==> config.mk <==
export PLATFORM = asap7
export DESIGN_NAME = fmap_mem_arbiter
export DESIGN_NICKNAME = d
export VERILOG_FILES = /design/src/rtl/fmap_mem_arbiter.sv
export SDC_FILE = /design/constraint.sdc
export NUM_CORES = 1
export LEC_CHECK = 0
export BUFFER_PORTS_ARGS = -buffer_cell BUFx2_ASAP7_75t_R
export CORE_ASPECT_RATIO = 0.5
export CORE_MARGIN = 1.5
export CORE_UTILIZATION = 25
export CORNER = BC
export DETAILED_ROUTE_END_ITERATION = 6
export PLACE_DENSITY = 0.48
export SYNTH_ARGS = -nofsm -noshare
export SYNTH_HDL_FRONTEND = slang
export SYNTH_SLANG_ARGS = --single-unit
==> constraint.sdc <==
# times in ps, capacitances in fF
create_clock -name clk -period 270 [get_ports clk]
set_input_delay 40.5 -clock clk [delete_from_list [all_inputs] [get_ports clk]]
set_output_delay 40.5 -clock clk [all_outputs]
set_load 5 [all_outputs]
==> src/rtl/fmap_mem_arbiter.sv <==
// Round-robin arbiter sharing the feature-map BRAM port among fill engines.
// Bounded bursts per grant; read data returned with a one-hot requester tag.
module fmap_mem_arbiter #(
  parameter int NUM_REQ   = 4,
  parameter int ADDR_W    = 14,
  parameter int DATA_W    = 16,
  parameter int MAX_BURST = 16,
  parameter int MEM_LAT   = 1
) (
  input  logic                      clk,
  input  logic                      reset,
  input  logic                      arb_enable,
  input  logic [NUM_REQ-1:0]        req,
  input  logic [NUM_REQ-1:0]        we,
  input  logic [NUM_REQ*ADDR_W-1:0] addr,
  input  logic [NUM_REQ*DATA_W-1:0] wdata,
  output logic [NUM_REQ-1:0]        gnt,
  output logic [DATA_W-1:0]         rdata,
  output logic [NUM_REQ-1:0]        rvalid,
  output logic                      mem_en,
  output logic                      mem_we,
  output logic [ADDR_W-1:0]         mem_addr,
  output logic [DATA_W-1:0]         mem_wdata,
  input  logic [DATA_W-1:0]         mem_rdata,
  output logic                      busy
);

  localparam int PTR_W = (NUM_REQ > 1) ? $clog2(NUM_REQ) : 1;
  localparam int CNT_W = $clog2(MAX_BURST + 1);
  localparam int TAG_D = MEM_LAT + 1;

  typedef enum logic {IDLE, OWN} state_e;

  state_e                          state_q, state_d;
  logic [PTR_W-1:0]                rr_ptr_q, rr_ptr_d;
  logic [PTR_W-1:0]                owner_q, owner_d;
  logic [CNT_W-1:0]                beat_cnt_q, beat_cnt_d;
  logic [NUM_REQ-1:0]              gnt_q, gnt_d;
  logic                            mem_en_q, mem_en_d;
  logic                            mem_we_q, mem_we_d;
  logic [ADDR_W-1:0]               mem_addr_q, mem_addr_d;
  logic [DATA_W-1:0]               mem_wdata_q, mem_wdata_d;
  logic [TAG_D-1:0][NUM_REQ-1:0]   tag_q, tag_d;

  logic [NUM_REQ-1:0] owner_oh;
  logic [NUM_REQ-1:0] tag_in;
  logic [CNT_W-1:0]   cnt_inc;
  logic [PTR_W-1:0]   next_ptr;
  logic [PTR_W:0]     win;
  logic               acc;
  logic               last;
  logic               rel;

  // Returns {found, index} of the first set bit searching up from p, wrapping.
  function automatic logic [PTR_W:0] pick(
    input logic [NUM_REQ-1:0] m,
    input logic [PTR_W-1:0]   p
  );
    logic [PTR_W:0] r;
    int             k;
    r = '0;
    for (int i = NUM_REQ - 1; i >= 0; i--) begin
      k = (int'(p) + i) % NUM_REQ;
      if (m[k]) r = {1'b1, PTR_W'(k)};
    end
    return r;
  endfunction

  always_comb begin
    owner_oh = NUM_REQ'(1) << owner_q;
    acc      = (state_q == OWN) && req[owner_q];
    cnt_inc  = beat_cnt_q + CNT_W'(1);
    last     = acc && (cnt_inc == CNT_W'(MAX_BURST));
    rel      = (state_q == OWN) && (!req[owner_q] || last);
    next_ptr = (owner_q == PTR_W'(NUM_REQ - 1)) ? '0 : owner_q + PTR_W'(1);
    win      = '0;

    state_d     = state_q;
    rr_ptr_d    = rr_ptr_q;
    owner_d     = owner_q;
    beat_cnt_d  = beat_cnt_q;
    mem_en_d    = acc;
    mem_we_d    = acc && we[owner_q];
    mem_addr_d  = acc ? addr[owner_q*ADDR_W +: ADDR_W] : mem_addr_q;
    mem_wdata_d = acc ? wdata[owner_q*DATA_W +: DATA_W] : mem_wdata_q;
    tag_in      = (acc && !we[owner_q]) ? owner_oh : '0;

    if (state_q == IDLE) begin
      win = pick(req, rr_ptr_q);
      if (arb_enable && win[PTR_W]) begin
        state_d    = OWN;
        owner_d    = win[PTR_W-1:0];
        beat_cnt_d = '0;
      end
    end else begin
      if (acc) beat_cnt_d = cnt_inc;
      if (rel) begin
        rr_ptr_d = next_ptr;
        // A capped owner sits out this round so it re-competes last.
        win = pick(req & ~owner_oh, next_ptr);
        beat_cnt_d = '0;
        if (arb_enable && win[PTR_W]) begin
          owner_d = win[PTR_W-1:0];
        end else begin
          state_d = IDLE;
        end
      end
    end

    gnt_d = (state_d == OWN) ? (NUM_REQ'(1) << owner_d) : '0;

    tag_d    = '0;
    tag_d[0] = tag_in;
    for (int i = 1; i < TAG_D; i++) tag_d[i] = tag_q[i-1];
  end

  always_ff @(posedge clk or negedge reset) begin
    if (!reset) begin
      state_q     <= IDLE;
      rr_ptr_q    <= '0;
      owner_q     <= '0;
      beat_cnt_q  <= '0;
      gnt_q       <= '0;
      mem_en_q    <= 1'b0;
      mem_we_q    <= 1'b0;
      mem_addr_q  <= '0;
      mem_wdata_q <= '0;
      tag_q       <= '0;
    end else begin
      state_q     <= state_d;
      rr_ptr_q    <= rr_ptr_d;
      owner_q     <= owner_d;
      beat_cnt_q  <= beat_cnt_d;
      gnt_q       <= gnt_d;
      mem_en_q    <= mem_en_d;
      mem_we_q    <= mem_we_d;
      mem_addr_q  <= mem_addr_d;
      mem_wdata_q <= mem_wdata_d;
      tag_q       <= tag_d;
    end
  end

  assign gnt       = gnt_q;
  assign mem_en    = mem_en_q;
  assign mem_we    = mem_we_q;
  assign mem_addr  = mem_addr_q;
  assign mem_wdata = mem_wdata_q;
  assign rvalid    = tag_q[MEM_LAT];
  assign rdata     = (|tag_q[MEM_LAT]) ? mem_rdata : '0;
  assign busy      = (state_q == OWN) || (|tag_q);

endmodule

* Yosys cells after proc, flatten, opt, wreduce, memory -nomap -nowiden *
Index checks and enable logic that the tools add are counted.

storage, ports and cells
  logic and storage cells = 119
  output and inout port bits = 57
  latch bits = 0
  RAM bits = 0
  ROM bits = 0
  bits of input ports = 147
  memories = 0
  register bits = 54

cells by class
  $lt $le $gt $ge = 9
  bitwise operators = 8
  equal/unequal tests = 3
  reduce and logical (&&, ||, !) cells = 22
  shift-type cells = 4
  multiplexer cells = 53
  divide/modulo/power cells = 0
  $mul = 1
  add/sub/neg operators = 8

operators with widths
  cell                                                                   count
  64-bit by 7-bit variable part select with 16-bit output                1
  56-bit by 7-bit variable part select with 14-bit output                1
  3-bit 2-to-1 mux                                                       11
  3-bit by 4-bit < comparator with 1-bit output (second input constant)  6
  1-bit binary-select mux with 2-bit select                              10
  1-bit 2-to-1 mux                                                       20
  5-bit 2-to-1 mux                                                       4
  16-bit 2-to-1 mux                                                      1
  2-bit OR reduction                                                     6
  2-bit 2-to-1 mux                                                       5
  2-bit by 3-bit < comparator with 1-bit output (second input constant)  3
  2-bit adder (second input constant)                                    4
  4-bit 2-to-1 mux                                                       2
  8-bit OR reduction                                                     1
  1-bit by 2-bit left shift with 4-bit output (first input constant)     2
  1-bit logical AND                                                      7
  2-bit by 1-bit adder with 2-bit output (second input constant)         3
  1-bit bitwise AND (first input constant)                               6
  5-bit by 1-bit adder with 5-bit output (second input constant)         1
  5-bit equality test (second input constant)                            1
  2-bit by 3-bit multiplier with 5-bit output (second input constant)    1
  4-bit bitwise AND                                                      1
  4-bit NOT                                                              1
  2-bit AND reduction                                                    2
  6 further kinds                                                        8

* Logic depth before layout (Yosys ltp) *
  word-level depth = 20
  depth in mapped cells = 8

* Worst setup path after synthesis *
OpenSTA, ideal clock, no wires.

  path type = flip-flop to flip-flop
  start = register owner_q[1]
  end = register gnt_q[3], in the netlist gnt[3]
  cell stages (with the launch flop) = 9
  period minus slack after synthesis = 214.5 ps
  data required time = 255.2 ps
  library setup time = 14.8 ps
  arrival time = 199.7 ps
  path buffers = 1
  path slack = 55.5 ps
  cell sequence = DFFASRHQNx1 -> BUFx12f -> INVx8 -> AOI211x1 -> AOI211x1 -> OA31x2 -> OAI22x1 -> INVx4 -> AND3x2

on the way
  longest elaborated chain between the ends = 18

RTL lines
  item                                                                  RTL line  source
  start: declaration                                                    36        logic [PTR_W-1:0] owner_q, owner_d;
  start signal: assignment                                              132       owner_q <= owner_d;
  2-bit by 1-bit adder with 2-bit output, or another cell as far along  75        next_ptr = (owner_q == PTR_W'(NUM_REQ - 1)) ? '0 : owner_q + PTR_W'(1);
  2-bit 2-to-1 mux / 4-bit NOT (equally long branches)                  75, 100
  2-bit adder / 4-bit bitwise AND (equally long branches)               63, 100
  1-bit binary-select mux with 2-bit select                             64        if (m[k]) r = {1'b1, PTR_W'(k)};
  1-bit 2-to-1 mux (implied by the code) (2 in a row)                   64
  3-bit 2-to-1 mux (4 in a row)                                         64
  3-bit 2-to-1 mux                                                      97        if (rel) begin
  3-bit 2-to-1 mux                                                      88        if (state_q == IDLE) begin
  1-bit logical AND                                                     102       if (arb_enable && win[PTR_W]) begin
  2-bit 2-to-1 mux                                                      102
  2-bit 2-to-1 mux *                                                    97
  2-bit 2-to-1 mux *                                                    88
  net owner_d[0]                                                        36
  1-bit by 2-bit left shift with 4-bit output *                         110       gnt_d = (state_d == OWN) ? (NUM_REQ'(1) << owner_d) : '0;
  4-bit 2-to-1 mux *                                                    110
  net gnt_d[3]                                                          38        logic [NUM_REQ-1:0] gnt_q, gnt_d;
  end signal: assignment                                                134       gnt_q <= gnt_d;
  end: declaration                                                      38

Mark *: on every way through the listed nets, which the timed path passes. The rest lies on a longest branch. The select of a mux whose other input is x is not followed.
A chain may end at the register's enable or synchronous reset.

* Worst setup path in the final report *
  start = register owner_q[0]
  end = register mem_addr_q[2], in the netlist mem_addr[2]

on the way
  longest elaborated chain between the ends = 3

RTL lines
  item                                                                                 RTL line  source
  branches (longest 3 deep; another with 2-bit by 3-bit multiplier with 5-bit output)  -
  end signal: assignment                                                               137       mem_addr_q <= mem_addr_d;
  end: declaration                                                                     41        logic [ADDR_W-1:0] mem_addr_q, mem_addr_d;

Several ways; the timed one is not identified. The select of a mux whose other input is x is not followed.

==> metrics.txt <==
status complete, no violations; n_diodes 0; Cell Area, Synth 59.2 sq um; I/O Pins 204; drt total wl 1720 microns; Tightest Pin Transition 132 ps; Synth top area share 34.6%; fin cells 820; vias in the first global route 5023; hold-fix buffers at CTS 0; FF-to-FF End mem_addr[2]; Cell Int Power 1360 uW; per-cell routed wire length 2.09 microns; Max Fanout on Critical Path 25; setup_tns 0 ps; Syn. warnings 1; fin crit share 88.0%; HP Class primary input to async pin; DRC marker count from the first detailed-route iteration 144; clock network power share 9.0%; CP cell instances BUFx3 > AOI211x1 > OR3x1 > BUFx3 > OR3x1 > OAI21x1; slack of the critical path 32.3 ps; Syn Inst Count 502; Pre-antenna DRT Iters 4; most frequent cells in the layout 203 x BUFx2, 122 x INVx1, 70 x NAND2x1, 65 x OA211x2; PostCTS Resize Cnt 0; fillers 1234; post-layout util 34.2%; HPWL Detailed 1410 microns; CTS H-tree lvls 2; # setup viols final 0; placed cells 812; Initial Util 25.9%; FF-to-FF setup slack 32 ps; # port buffers 203; Die Area 344 sq um; register share of total power 23.0%; largest net degree at the start of global routing 68; multi-input logic area 30.0 sq um; slowest stage delay, CP 72 ps; CTS tree done; RSZ-0062 raised after global routing no; CTS clk-pin slew, worst paths 16 ps; Max VDD drop 7910 uV; Critical Path RT 295 ps; cell row count 39; most common cell after layout, fill and taps aside BUFx2; Setup crit start kind flip-flop; Seq/Total Area, Yosys 34.6%; worst flop-to-flop path startpoint owner_q[0]; via density per instance 6.31; Post-DRT Antenna Nets 0; fin crit period 238 ps; clock latency on the worst-skew pair 39 ps; Area Overhead vs Synth 32.2%; pre-CTS WS 35.9 ps; Crit Path Class flip-flop to flip-flop; Arrival @ worst endpoint 262 ps; worst reg2reg path depth 6; total grt overflow 0; Mean Syn Cell Area 0.118 sq um; CP Capture Type flip-flop; cell family with most CP delay flip-flops; Final Wtd Congestion 0.553; Vias 5172; first-pass GRT wire length 2600 microns; synth unique cells 34; Final Hold Viols 0; clock net sink count 54; nets 888; Yosys reg bits 54; NetSw 1200 uW; CTS Buffer Depth 2; # DRC 0; Sw Ratio 46.9%; Worst Path Buf+Inv 2; Chip Width 24.8 microns; Leak Pwr 0.0392 uW; postcts setup bufs 0; combinational share of power 68.0%; Setup Skew 2.74 ps; leading area contributor after synthesis DFFASRHQNx1; total track usage 5.89%; Synth area leaders DFFASRHQNx1 35%, OA211x2 13%, NAND2x1 10%; worst relative slew slack 58.8%; PD cells 32700 nW/um^2; CTS buffer count 5; Core Region 229 sq um; fmax 4210 MHz; CTS root buf BUFx8; Die H 13.9 microns; register area 20.5 sq um; Hold Slack 12.3 ps; ratio of cells with drive above 1 in the final layout 44.1%; Slew Viols, Final 0; Critical Path Slowest Stage Cell DFFASRHQNx1; # Max-Cap Violations 0
## synth_stat cells
| cell | instances |
|---|---|
| BUFx12f | 1 |
| XOR2x2 | 1 |
| AND3x2 | 2 |
| BUFx2 | 27 |
| AO21x1 | 12 |
| AOI21x1 | 5 |
| OR4x1 | 4 |
| INVx4 | 1 |
| AO32x1 | 1 |
| NOR3x1 | 3 |
| BUFx3 | 6 |
| OA21x2 | 5 |
| INVx1 | 122 |
| AO221x1 | 1 |
| NOR2x1 | 6 |
| AO211x2 | 2 |
| AO31x2 | 2 |
| OR3x1 | 37 |
| BUFx6f | 2 |
| AND4x1 | 4 |
| INVx8 | 1 |
| AND3x1 | 2 |
| NAND2x1 | 70 |
| OAI21x1 | 32 |
| AOI211x1 | 5 |
| OR5x1 | 1 |
| AOI221x1 | 1 |
| AND2x2 | 22 |
| OAI22x1 | 1 |
| OR2x2 | 2 |
| OA31x2 | 1 |
| TIEHIx1 | 1 |
| DFFASRHQNx1 | 54 |
| OA211x2 | 65 |
## final cells by class
type	count	area share (%)
multi-input combinational	287	38.4
clock buffer	7	1.64
clock inverter	1	0.112
tap	78	2.91
tie	54	3.02
timing repair buffer	215	20.6
sequential	54	26.2
inverter	124	7.12
## power groups by stage
stage	registers, uW	clock network, uW	logic [uW]
global route	600	245	1830
finish	590	230	1740
detailed placement	598	0	1760
global placement	598	0	1750
floorplan	581	0	1470
CTS	592	237	1760
## sequential cells by signal, indices dropped and copies added, names as in the netlist
register,count
mem_we,1
gnt,4
beat_cnt_q,5
tag_d,4
owner_q,2
mem_addr,14
state_q,1
rvalid,4
mem_wdata,16
mem_en,1
rr_ptr_q,2
## kinds of logic after synthesis
logic type	share of synthesized area, %
buffers and inverters	14.6
AND/OR/NAND/NOR	23.3
AO/OA/AOI/OAI	27.2
flip-flops	34.6
XOR/XNOR	0.271
other	0.0739
## worst max-delay path by stage
stage                    start             to  cells after the start
floorplan           owner_q[1]         gnt[3]                      8
global placement    owner_q[0]  mem_wdata[12]                      6
detailed placement  owner_q[0]         gnt[3]                      7
CTS                  rvalid[3]           busy                      4
global route        owner_q[0]    mem_addr[2]                      6
finish              owner_q[0]    mem_addr[2]                      6
## stage by stage
step	power (uW)	cell area [sq um]
2_1_floorplan	2050	61.5
3_3_place_gp	2350	76.9
3_5_place_dp	2360	76.9
4_1_cts	2590	78.2
5_1_grt	2670	78.2
6_report	2560	78.2
## metal layers
| layer | vias up | wire (microns) | GRT usage [%] |
|---|---|---|---|
| M7 | - | 0 | 0 |
| M6 | 0 | 0 | 0 |
| M5 | 0 | 212 | 4.19 |
| M4 | 187 | 126 | 2.38 |
| M3 | 282 | 811 | 11.7 |
| M2 | 2657 | 564 | 10.8 |
| M1 | 2046 | - | - |
Note: power is estimated with default switching activity, not from simulation.
